### config.mk
export PLATFORM = asap7
export DESIGN_NAME = nop_inject_ctrl
export DESIGN_NICKNAME = d
export VERILOG_FILES = /design/src/rtl/nop_pkg.sv /design/src/rtl/nop_hazard_detect.sv /design/src/rtl/nop_inject_ctrl.sv
export SDC_FILE = /design/constraint.sdc
export NUM_CORES = 1
export LEC_CHECK = 0
export BUFFER_PORTS_ARGS = -buffer_cell BUFx3_ASAP7_75t_R
export CAP_MARGIN = 25
export CORE_UTILIZATION = 30
export CORNER = WC
export DETAILED_ROUTE_END_ITERATION = 12
export GPL_ROUTABILITY_DRIVEN = 0
export PLACE_DENSITY = 0.54
export SLEW_MARGIN = 20
export SYNTH_ARGS = -nofsm -noshare
export SYNTH_HDL_FRONTEND = slang
export SYNTH_HIERARCHICAL = 1
export SYNTH_MINIMUM_KEEP_SIZE = 0
export SYNTH_SLANG_ARGS = --single-unit
### constraint.sdc
# times in ps, capacitances in fF
create_clock -name clock -period 750 [get_ports clock]
set_clock_uncertainty 20 [all_clocks]
set_input_delay 112.5 -clock clock [delete_from_list [all_inputs] [get_ports clock]]
set_output_delay 112.5 -clock clock [all_outputs]
set_load 5 [all_outputs]
### src/rtl/nop_pkg.sv
// Shared types and constants for the NOP-injection hazard controller.
// Holds RV32 opcode values, the bubble encoding, the history entry and the FSM state type.
package nop_pkg;

    localparam logic [31:0] NOP_INSTR_DEFAULT = 32'h00000013;

    localparam logic [6:0] OPC_OP     = 7'b0110011;
    localparam logic [6:0] OPC_OP_IMM = 7'b0010011;
    localparam logic [6:0] OPC_LOAD   = 7'b0000011;
    localparam logic [6:0] OPC_STORE  = 7'b0100011;
    localparam logic [6:0] OPC_BRANCH = 7'b1100011;
    localparam logic [6:0] OPC_JALR   = 7'b1100111;
    localparam logic [6:0] OPC_JAL    = 7'b1101111;
    localparam logic [6:0] OPC_LUI    = 7'b0110111;
    localparam logic [6:0] OPC_AUIPC  = 7'b0010111;

    typedef struct packed {
        logic       wen;
        logic [4:0] rd;
    } hist_entry_t;

    typedef enum logic {
        PASS   = 1'b0,
        INJECT = 1'b1
    } state_t;

    // Writes to x0 are discarded, so they never count as producers.
    function automatic hist_entry_t dest_of(input logic [6:0] opcode, input logic [4:0] rd);
        hist_entry_t e;
        e.rd = rd;
        case (opcode)
            OPC_OP, OPC_OP_IMM, OPC_LOAD, OPC_LUI,
            OPC_AUIPC, OPC_JAL, OPC_JALR: e.wen = (rd != 5'd0);
            default:                      e.wen = 1'b0;
        endcase
        return e;
    endfunction

endpackage

### src/rtl/nop_hazard_detect.sv
// Combinational RAW check of a fetched instruction's sources against the issue history.
// Produces the number of bubbles still required before the instruction may issue.
module nop_hazard_detect
    import nop_pkg::*;
#(
    parameter int HAZ_WINDOW = 3,
    parameter int CW         = $clog2(HAZ_WINDOW + 1)
) (
    input  logic [6:0]  opcode,
    input  logic [4:0]  rs1,
    input  logic [4:0]  rs2,
    input  hist_entry_t hist [HAZ_WINDOW],
    output logic [CW-1:0] need
);

    logic useRs1;
    logic useRs2;

    always_comb begin
        useRs1 = 1'b0;
        useRs2 = 1'b0;
        case (opcode)
            OPC_OP, OPC_STORE, OPC_BRANCH: begin
                useRs1 = 1'b1;
                useRs2 = 1'b1;
            end
            OPC_OP_IMM, OPC_LOAD, OPC_JALR: useRs1 = 1'b1;
            default: ;
        endcase
    end

    // Walk oldest to newest so the nearest producer determines the bubble count.
    always_comb begin
        need = '0;
        for (int i = HAZ_WINDOW - 1; i >= 0; i--) begin
            if (hist[i].wen && ((useRs1 && hist[i].rd == rs1) || (useRs2 && hist[i].rd == rs2)))
                need = CW'(HAZ_WINDOW - i);
        end
    end

endmodule

### src/rtl/nop_inject_ctrl.sv
// Issue-side hazard controller: stalls fetch and emits ADDI x0,x0,0 bubbles on RAW hazards.
// Define NOP_STATS_EN to add the saturating nop_total counter port.
module nop_inject_ctrl
    import nop_pkg::*;
#(
    parameter int          HAZ_WINDOW = 3,
    parameter logic [31:0] NOP_INSTR  = NOP_INSTR_DEFAULT
) (
    input  logic        clock,
    input  logic        reset,
    input  logic        in_valid,
    input  logic [31:0] in_instr,
    output logic        in_ready,
    output logic        out_valid,
    output logic [31:0] out_instr,
    input  logic        out_ready,
    output logic        nop_active
`ifdef NOP_STATS_EN
    ,
    output logic [15:0] nop_total
`endif
);

    localparam int CW = $clog2(HAZ_WINDOW + 1);
    localparam logic [CW-1:0] ONE = CW'(1);

    state_t          state;
    logic [CW-1:0]   cnt;
    logic [CW-1:0]   need;
    hist_entry_t     hist [HAZ_WINDOW];
    logic            outIsNop;
    logic            adv;
    logic            emitNop;

    nop_hazard_detect #(
        .HAZ_WINDOW(HAZ_WINDOW),
        .CW        (CW)
    ) u_detect (
        .opcode(in_instr[6:0]),
        .rs1   (in_instr[19:15]),
        .rs2   (in_instr[24:20]),
        .hist  (hist),
        .need  (need)
    );

    assign adv        = !out_valid || out_ready;
    assign in_ready   = !reset && adv && (state == PASS) && in_valid && (need == '0);
    assign emitNop    = !reset && adv && ((state == INJECT) || (in_valid && need != '0));
    assign nop_active = (state == INJECT) || (out_valid && outIsNop);

    // The history shifts once per advancing slot; only a real issued instruction pushes a producer.
    always_ff @(posedge clock) begin
        if (reset) begin
            state     <= PASS;
            cnt       <= '0;
            out_valid <= 1'b0;
            out_instr <= NOP_INSTR;
            outIsNop  <= 1'b0;
            for (int i = 0; i < HAZ_WINDOW; i++)
                hist[i] <= '0;
        end else if (adv) begin
            for (int i = HAZ_WINDOW - 1; i > 0; i--)
                hist[i] <= hist[i-1];
            hist[0] <= '0;
            case (state)
                PASS: begin
                    if (in_valid && need == '0) begin
                        out_instr <= in_instr;
                        out_valid <= 1'b1;
                        outIsNop  <= 1'b0;
                        hist[0]   <= dest_of(in_instr[6:0], in_instr[11:7]);
                    end else if (in_valid) begin
                        out_instr <= NOP_INSTR;
                        out_valid <= 1'b1;
                        outIsNop  <= 1'b1;
                        cnt       <= need - ONE;
                        state     <= (need > ONE) ? INJECT : PASS;
                    end else begin
                        out_valid <= 1'b0;
                        outIsNop  <= 1'b0;
                    end
                end
                INJECT: begin
                    out_instr <= NOP_INSTR;
                    out_valid <= 1'b1;
                    outIsNop  <= 1'b1;
                    cnt       <= cnt - ONE;
                    if (cnt == ONE)
                        state <= PASS;
                end
                default: state <= PASS;
            endcase
        end
    end

`ifdef NOP_STATS_EN
    // Counts every emitted bubble and sticks at all-ones.
    always_ff @(posedge clock) begin
        if (reset)
            nop_total <= '0;
        else if (emitNop && nop_total != 16'hFFFF)
            nop_total <= nop_total + 16'd1;
    end
`else
    logic unusedEmit;
    assign unusedEmit = emitNop;
`endif

endmodule
==> results of run 1 <==
critical path: stages (launching register included):
cell      delay [ps]
DFFHQNx1          93
INVx1             36
XNOR2x2           43
AND4x1            48
AND4x1            57
AOI21x1           18
AO22x2            48
INVx1             16
AND4x2            55
AND3x4            42
BUFx3             36
per-layer routing:
layer / wire (um) / part of all wire / global-route usage
M2: 330 / 0.40 / 0.115
M3: 388 / 0.47 / 0.0992
M4: 59 / 0.072 / 0.0204
M5: 41 / 0.050 / 0.0230
M6: 0 / 0 / 0
M7: 0 / 0 / 0
synthesized netlist by cell type (3+ instances only):
library cell / count
OR3x1: 4
AND2x2: 14
OA21x2: 3
AND4x1: 6
XNOR2x2: 30
DFFHQNx1: 55
OA211x2: 16
BUFx3: 20
BUFx2: 28
INVx1: 61
AND3x1: 12
NAND2x1: 17
AO21x1: 17
AO32x1: 27
registers in the layout, indices dropped and copies added (netlist names):
register,count
cnt,2
hist,18
outIsNop,1
out_instr,32
out_valid,1
state,1
what timing repair did:
item / CTS / global route
hold buffers: 0 / 0
setup endpoints to repair: 0 / 1
hold endpoints to repair: 0 / 0
resized for setup: 0 / 5
setup buffers: 0 / 2
cell families (layout without fill, tap and decap cells):
| logic type | Yosys count | after routing |
|---|---|---|
| xor+xnor | 31 | 31 |
| simple gates | 66 | 66 |
| flops | 55 | 55 |
| buf+inv | 113 | 144 |
| compound gates | 70 | 70 |
cell type report:
cell class	count	share of cell area
sequential	55	0.332
clock inverter	1	0.00242
tap	86	0.0520
clock buffer	7	0.0287
multi-input combinational	167	0.393
inverter	62	0.0583
timing repair buffer	74	0.133
worst max path at each step:
stage                    end  slack (ps)  cells past startpoint
2_1_floorplan       in_ready         120                      9
3_3_place_gp   out_instr[23]          71                     11
3_5_place_dp   out_instr[15]          60                     11
4_1_cts             in_ready           5                     10
5_1_grt             in_ready          24                     10
6_report            in_ready          37                     10
layout by cell type (no fill, tap or decap), drive strengths merged, types with 3 or more instances in the layout:
cell type  count
AO32          27
AO21          17
AND2          14
AND4           8
OA21           3
INV           63
NAND2         17
OA211         16
XNOR2         30
NOR2           3
AND3          13
DFFHQN        55
BUF           81
OR3            4
through the flow:
step	power (mW)	worst slack, ps	cell area (um2)	cells	hold WS [ps]
4_1_cts	0.163	5.37	48.0	450	17.8
6_report	0.162	37.0	48.3	452	20.3
3_5_place_dp	0.111	59.8	46.5	442	78.7
2_1_floorplan	0.104	120	42.1	335	73.3
3_3_place_gp	0.110	71.1	46.5	442	78.3
5_1_grt	0.167	24.0	48.3	452	16.2
power breakdown:
group	switching, mW	internal, mW
Combinational	0.0165	0.0165
Clock	0.0231	0.0312
Sequential	0.00163	0.0724
Total	0.0412	0.120
==> metrics.md, run 1 <==
| Metric | Value |
|---|---|
| Top-area cell type share of the netlist area | 0.381 |
| CTS max path bufs | 2 |
| Setup crit end kind | primary output |
| Final core occ | 0.353 |
| Area contributors post-synth | DFFHQNx1 38%, XNOR2x2 11%, AO32x1 7.5%, INVx1 6.3%, BUFx2 4.9% |
| Detailed-route DRC error count | 0 |
| Seq/Total Area, Yosys | 0.381 |
| Layout fillers | 660 |
| Count of final hold-check violations | 0 |
| Pin count of the biggest net entering global routing | 51 |
| Worst Reg2Reg Path Length in Cells | 11 |
| Hold Path Sink | cnt[1] |
| Pins Over Slew Limit | 0 |
| Cell area after synthesis | 42.1 um2 |
| Worst hold stages | 2 |
| Placement row count | 43 |
| Register area | 16.0 um2 |
| Setup TNS Final | 0 ps |
| Num CTS Buffers | 5 |
| Area of the multi-input gates | 19.0 um2 |
| Die Span Y | 13.8 um |
| FMAX | 1400 MHz |
| Die Wd | 13.8 um |
| Area grow syn2layout | 14.7% |
| Final setup fails | 0 |
| WP data arrival | 580 ps |
| Netlist cell types | 33 |
| Detail Route Antenna Nets | 0 |
| Crit Path Category | flip-flop to primary output |
| Vias in the first global route | 2676 |
| RSZ-0062 raised after global routing | no |
| Initial Utilization | 0.308 |
| Largest family of logic cells by synthesized area | compound AO/OA/AOI/OAI gates |
| Vias per cell | 6.15 |
| Full die area | 192 um2 |
| HP Class | input port to flip-flop |
| Core Area | 137 um2 |
| CP required | 618 ps |
| PwrDens | 3360 nW/um2 |
| Post-synthesis xor/xnor area fraction | 0.118 |
| R2R Path Start | hist[8] |
| Clock latency on the worst-skew pair | 87 ps |
| Status | finished clean |
| MaxCap Viol Count | 0 |
| Post-synthesis simple-gate area fraction | 0.149 |
| 1st-iter DRT viols | 60 |
| Clk root buf | BUFx4 |
| IO Pins | 71 |
| Cell taking the most area after synthesis | DFFHQNx1 |
| Layout cell share with drive strength beyond 1 | 0.445 |
| Syn_area_per_cell | 0.126 um2 |
| Synth Instances | 335 |
| Min-delay src | reset |
| Adder-cell share of the synthesized area | 0 |
| Crit-path max FO | 4 |
| Worst-path clk slew | 49 ps |
| CTS sink count | 55 |
| Max rail drop VDD | 1220 uV |
| First-pass DRT Iterations | 4 |
| DP HPWL | 625 um |
| Number of diodes | 0 |
| Max-slew headroom | 0.302 |
| Fin nets | 401 |
| Total GRT Usage | 0.0525 |
| Lkg Pwr | 595 nW |
| Gr ovfl total | 0 |
| Startpoint Class | flip-flop |
| CP startpoint | hist[8] |
| First-pass GRT wire length | 1.31 mm |
| Synth Flop Type | DFFHQNx1 |
| RR Endpoint | out_instr[15] |
| DR vias | 2782 |
| Complex-gate fraction of the synthesized area | 0.184 |
| Net count after synthesis | 371 |
| I/O Buffers | 70 |
| Tightest Pin Transition | 223 ps |
| Yosys warnings | 33 |
| FF+latch count, synth | 55 |
| H-tree depth | 2 |
| Drt wl/cell | 1.81 um |
| Crit share post-route | 0.951 |
| Final WL | 819 um |
| CTS tree | done |
| Flop2flop setup slack | 119 ps |
| Post-route minimum period | 713 ps |
| Post-synth ARST share | 0 |
No activity file was read; power rests on OpenSTA's default activity.
==> run 2, diff against run 1 <==
Settings changed: ABC_AREA set to 1, PLACE_DENSITY 0.54 to 0.53.
==> metrics.md, run 2 <==
| Metric | Value |
|---|---|
| FF+latch count, synth | 55 |
| M3 WL | 394 um |
| Most frequent cells in the layout | 71 x BUFx3, 67 x INVx1, 55 x DFFHQNx1 |
| 1st-iter DRT viols | 84 |
| Tot Pwr | 0.158 mW |
| M4 routed WL | 61 um |
| H-tree depth | 2 |
| Fin nets | 458 |
| Crit share post-route | 0.925 |
| Vias in the first global route | 2864 |
| CTS sink count | 55 |
| PwrDens | 2940 nW/um2 |
| WP data arrival | 561 ps |
| M3 usage | 0.102 |
| Worst-path clk slew | 49 ps |
| Vias per cell | 5.73 |
| Crit-path max FO | 4 |
| Startpoint Class | flip-flop |
| Final setup fails | 0 |
| Full die area | 204 um2 |
| Pins Over Slew Limit | 0 |
| CTS max path bufs | 2 |
| DP HPWL | 696 um |
| Crit Path Category | flip-flop to primary output |
| First-pass DRT Iterations | 3 |
| Detailed-route DRC error count | 0 |
| M2 usage | 0.129 |
| Placed Area | 52.5 um2 |
| Setup crit end kind | primary output |
| Die Span Y | 14.3 um |
| Max-slew headroom | 0.272 |
| First-pass GRT wire length | 1.46 mm |
| M4 Usage GRT | 0.0220 |
| M2 WL | 406 um |
| Area contributors post-synth | DFFHQNx1 35%, NOR2x1 6.8%, INVx1 6.5%, OA21x2 6.1%, XOR2x2 5.7% |
| Placement row count | 45 |
| Flop2flop setup slack | 137 ps |
| Total GRT Usage | 0.0560 |
| RSZ-0062 raised after global routing | no |
| Core Area | 148 um2 |
| Post-route minimum period | 694 ps |
| Die Wd | 14.3 um |
| Final Cell Area | 53.8 um2 |
| FMAX | 1440 MHz |
| Lkg Pwr | 649 nW |
| Num CTS Buffers | 5 |
| HP Class | input port to flip-flop |
| Count of final hold-check violations | 0 |
| I/O Buffers | 70 |
| Largest register FFs | 32 |
| CP required | 618 ps |
| Synth Flop Type | DFFHQNx1 |
| Yosys warnings | 33 |
| Status | finished clean |
| Detail Route Antenna Nets | 0 |
| CTS tree | done |
| DR vias | 2938 |
| Leading registers by flop count | out_instr x32, hist x18, cnt x2 |
| Initial Utilization | 0.305 |
| Layout fillers | 718 |
| Gr ovfl total | 0 |
| Netlist cell types | 23 |
| Syn_area_per_cell | 0.128 um2 |
| Max rail drop VDD | 824 uV |
| Tightest Pin Transition | 233 ps |
| Setup TNS Final | 0 ps |
| Top-count cell post-synth | INVx1 |
| MaxCap Viol Count | 0 |
| Clk root buf | BUFx4 |
| Drt wl/cell | 1.76 um |
| Post-CTS sizing | 0 |
| Global route hottest layer | M2 |
| Post-synth ARST share | 0 |
| Top-area cell type share of the netlist area | 0.355 |
| Most flops, register | out_instr |
| Pin count of the biggest net entering global routing | 25 |
| Area grow syn2layout | 19.0% |
| Cell taking the most area after synthesis | DFFHQNx1 |
| Net count after synthesis | 388 |
| Number of diodes | 0 |
| Layout cell share with drive strength beyond 1 | 0.418 |
| Synth Instances | 352 |
| IO Pins | 71 |
| Final WL | 902 um |
| Clock latency on the worst-skew pair | 90 ps |
| Post-synth top cells | 67 x INVx1, 55 x DFFHQNx1, 35 x NOR2x1, 27 x OA21x2, 23 x AO21x1 |
| Final core occ | 0.363 |
| Cell area after synthesis | 45.2 um2 |
| Most common cell after layout, fill and taps aside | BUFx3 |
| Seq/Total Area, Yosys | 0.355 |
[run 2: logic make-up (layout without fill, tap and decap cells)]
| group | after synthesis | count (layout) | share of synthesized area |
|---|---|---|---|
| AO/OA/AOI/OAI | 97 | 97 | 0.221 |
| buffers and inverters | 85 | 156 | 0.110 |
| AND/OR/NAND/NOR | 84 | 84 | 0.204 |
| flip-flops | 55 | 55 | 0.355 |
| XOR/XNOR | 31 | 31 | 0.110 |
[run 2: area by class of cell]
class	instances	area (um2)	share of cell area
multi-input cells	212	24.2	0.450
flip-flops and latches	55	16.0	0.298
repair buffers	75	6.50	0.121
inverters	73	3.31	0.0615
well taps	90	2.62	0.0488
clock buffers	6	0.714	0.0133
clock inverters	2	0.423	0.00786
[run 2: path summary, 6_finish.rpt]
check,from,endpoint,depth (start not counted)
worst max register to register,hist[12],out_instr[20],12
worst min register to register,hist[15],hist[15],2
worst min-delay path,in_instr[12],out_instr[12],2
worst max-delay path,hist[12],in_ready,11
[run 2: per-stage QoR]
| step | setup WS [ps] | hold slack [ps] | instances |
|---|---|---|---|
| 6_report | 56.1 | 25.8 | 513 |
| 5_1_grt | 27.3 | 16.8 | 513 |
| 4_1_cts | 9.77 | 22.0 | 511 |
| 3_5_place_dp | 71.1 | 78.2 | 503 |
| 3_3_place_gp | 73.2 | 77.8 | 503 |
| 2_1_floorplan | 155 | 74.9 | 352 |
[run 2: timing repair]
| item | in CTS | in global routing |
|---|---|---|
| hold buffers | 0 | 0 |
| setup buffers | 0 | 2 |
| setup endpoints to repair | 0 | 1 |
[run 2: metal layers]
| metal | share of wire | vias up |
|---|---|---|
| M2 | 0.45 | 1540 |
| M7 | 0 | - |
| M6 | 0 | 0 |
| M5 | 0.045 | 0 |
| M4 | 0.068 | 43 |
| M3 | 0.44 | 126 |
| M1 | - | 1229 |
[run 2: worst max-delay path: stages, from the launching register on]
cell and delay, ps:
DFFHQNx1 92, INVx1 38, XNOR2x2 64, NAND3x1 28, NOR3x1 26, OAI21x1 33, OAI21x1 28, INVx1 33
NAND2x2 26, NOR2x2 22, AND3x4 40, BUFx3 38
[run 2: power breakdown]
part	switching [mW]	leakage (nW)	internal [mW]	total [mW]
Sequential	0.00242	151	0.0733	0.0759
Clock	0.0240	16.2	0.0155	0.0395
Combinational	0.0225	482	0.0198	0.0427
==> run 3, diff against run 2 <==
Settings changed: SYNTH_HIERARCHICAL 1 to not set, SYNTH_MINIMUM_KEEP_SIZE 0 to not set.
==> metrics.md, run 3 <==
| Metric | Value |
|---|---|
| Die Span Y | 14.6 um |
| Initial Utilization | 0.307 |
| Gr ovfl total | 0 |
| Leading registers by flop count | out_instr x32, hist x18, cnt x2 |
| Cell-internal power | 0.104 mW |
| DP HPWL | 724 um |
| DR vias | 3188 |
| H-tree depth | 2 |
| CTS sink count | 55 |
| Worst path slowest cell | DFFHQNx1 |
| NetSw | 0.0460 mW |
| Crit Path Category | flip-flop to primary output |
| Netlist cell types | 28 |
| Post-route minimum period | 626 ps |
| M2 usage | 0.128 |
| Crit share post-route | 0.835 |
| Num CTS Buffers | 5 |
| CP Cell Sequence | XOR2x2 -> AND3x1 -> NAND3x1 -> AOI21x1 -> NOR3x1 -> AND2x2 -> BUFx3 |
| Vias per cell | 5.94 |
| HP Class | input port to flip-flop |
| Net count after synthesis | 418 |
| Seq/Total Area, Yosys | 0.334 |
| Startpoint Class | flip-flop |
| Placement row count | 46 |
| Final WL | 968 um |
| MaxCap Viol Count | 0 |
| Post-CTS Setup Repair Bufs | 0 |
| Clock latency on the worst-skew pair | 90 ps |
| Detailed-route DRC error count | 0 |
| IO Pins | 71 |
| Net Sw Frac | 0.306 |
| Tot Pwr | 0.150 mW |
| Placed Area | 55.4 um2 |
| FMAX | 1600 MHz |
| Detail Route Antenna Nets | 0 |
| Synth Instances | 382 |
| Cts hold-fix bufs | 0 |
| Most flops, register | out_instr |
| Most frequent cells in the layout | 72 x BUFx3, 59 x NAND2x1, 55 x DFFHQNx1 |
| Tightest Pin Transition | 220 ps |
| First-pass GRT wire length | 1.55 mm |
| Die Wd | 14.6 um |
| Comb pwr share | 0.271 |
| Crit-path max FO | 4 |
| Top Family by Delay on Critical Path | simple AND/OR/NAND/NOR gates |
| CP required | 618 ps |
| M3 usage | 0.109 |
| WP data arrival | 494 ps |
| Pin count of the biggest net entering global routing | 35 |
| Count of final hold-check violations | 0 |
| Synth Flop Type | DFFHQNx1 |
| Top-count cell post-synth | NAND2x1 |
| Worst-path clk slew | 46 ps |
| Syn_area_per_cell | 0.126 um2 |
| Setup crit end kind | primary output |
| Post-CTS sizing | 0 |
| Number of diodes | 0 |
| Core Area | 156 um2 |
| Lkg Pwr | 669 nW |
| 1st-iter DRT viols | 32 |
| FF+latch count, synth | 55 |
| Global route hottest layer | M2 |
| CTS tree | done |
| Cell taking the most area after synthesis | DFFHQNx1 |
| Clk root buf | BUFx4 |
| Post-synth ARST share | 0 |
| RSZ-0062 raised after global routing | no |
| Clock share of power | 0.229 |
| Final Cell Area | 56.2 um2 |
| Vias in the first global route | 3156 |
| Area contributors post-synth | DFFHQNx1 33%, AOI21x1 12%, NAND2x1 11%, XOR2x2 7.7%, AND2x2 5.7% |
| M4 Usage GRT | 0.0177 |
| Drt wl/cell | 1.80 um |
| Largest stage delay on the critical path | 111 ps |
| Yosys warnings | 1 |
| Fin nets | 481 |
| Reg power frac | 0.500 |
| Top-area cell type share of the netlist area | 0.334 |
| Status | finished clean |
| Post-synth top cells | 59 x NAND2x1, 55 x DFFHQNx1, 51 x AOI21x1, 47 x INVx1, 31 x AND2x2 |
| CTS max path bufs | 2 |
| Worst Path Buf+Inv | 1 |
| Cell area after synthesis | 48.0 um2 |
| Largest register FFs | 32 |
| Total GRT Usage | 0.0578 |
| First-pass DRT Iterations | 4 |
| Flop2flop setup slack | 191 ps |
| Most common cell after layout, fill and taps aside | BUFx3 |
| Max-slew headroom | 0.312 |
| Final setup fails | 0 |
| Max rail drop VDD | 691 uV |
| Area grow syn2layout | 17.1% |
| PwrDens | 2670 nW/um2 |
| Layout cell share with drive strength beyond 1 | 0.362 |
| Setup TNS Final | 0 ps |
| I/O Buffers | 70 |
| Pins Over Slew Limit | 0 |
| WHS | 34.7 ps |
| Full die area | 214 um2 |
## run 3: worst paths after layout
path,start,end,cells after the start
hold / removal,in_instr[8],out_instr[8],3
setup reg to reg,hist[10],out_instr[20],11
hold reg to reg,hist[11],hist[5],1
setup / recovery,hist[10],in_ready,7
## run 3: power by group through the flow
stage / Clock [mW] / Sequential [mW] / Combinational, mW
floorplan: 0 / 0.0777 / 0.0311
CTS: 0.0355 / 0.0752 / 0.0413
detailed placement: 0 / 0.0781 / 0.0411
global placement: 0 / 0.0781 / 0.0410
global route: 0.0376 / 0.0755 / 0.0428
finish: 0.0343 / 0.0751 / 0.0407
## run 3: cell families (layout without fill, tap and decap cells)
group | count (synthesis) | count (layout) | share of synthesized area
and+or+nand+nor | 133 | 133 | 0.268
AOI/OAI and AO/OA | 93 | 93 | 0.209
buffers and inverters | 70 | 133 | 0.0848
DFF | 55 | 55 | 0.334
xor gates and xnor gates | 31 | 31 | 0.104
## run 3: layer usage
layer | wire [um] | up-vias
M1 | - | 1321
M2 | 412 | 1683
M3 | 449 | 131
M4 | 50 | 53
M5 | 56 | 0
M6 | 0 | 0
M7 | 0 | -
## run 3: layout make-up
type,instances,area [um2]
clock buffers,6,0.627
clock inverters,1,0.117
fillers,786,100
inverters,50,2.25
multi-input cells,257,27.9
flip-flops and latches,55,16.0
well taps,92,2.68
repair buffers,76,6.59
## run 3: through the flow
stage	cells	util	worst slack [ps]
floorplan	382	-	248
global placement	530	0.355	140
detailed placement	530	0.355	133
CTS	537	0.359	116
global route	537	0.359	102
finish	537	0.359	124
## run 3: worst min-delay path, cell delays in order
cell	delay, ps
BUFx3	24
NAND2x2	19
AOI21x1	14
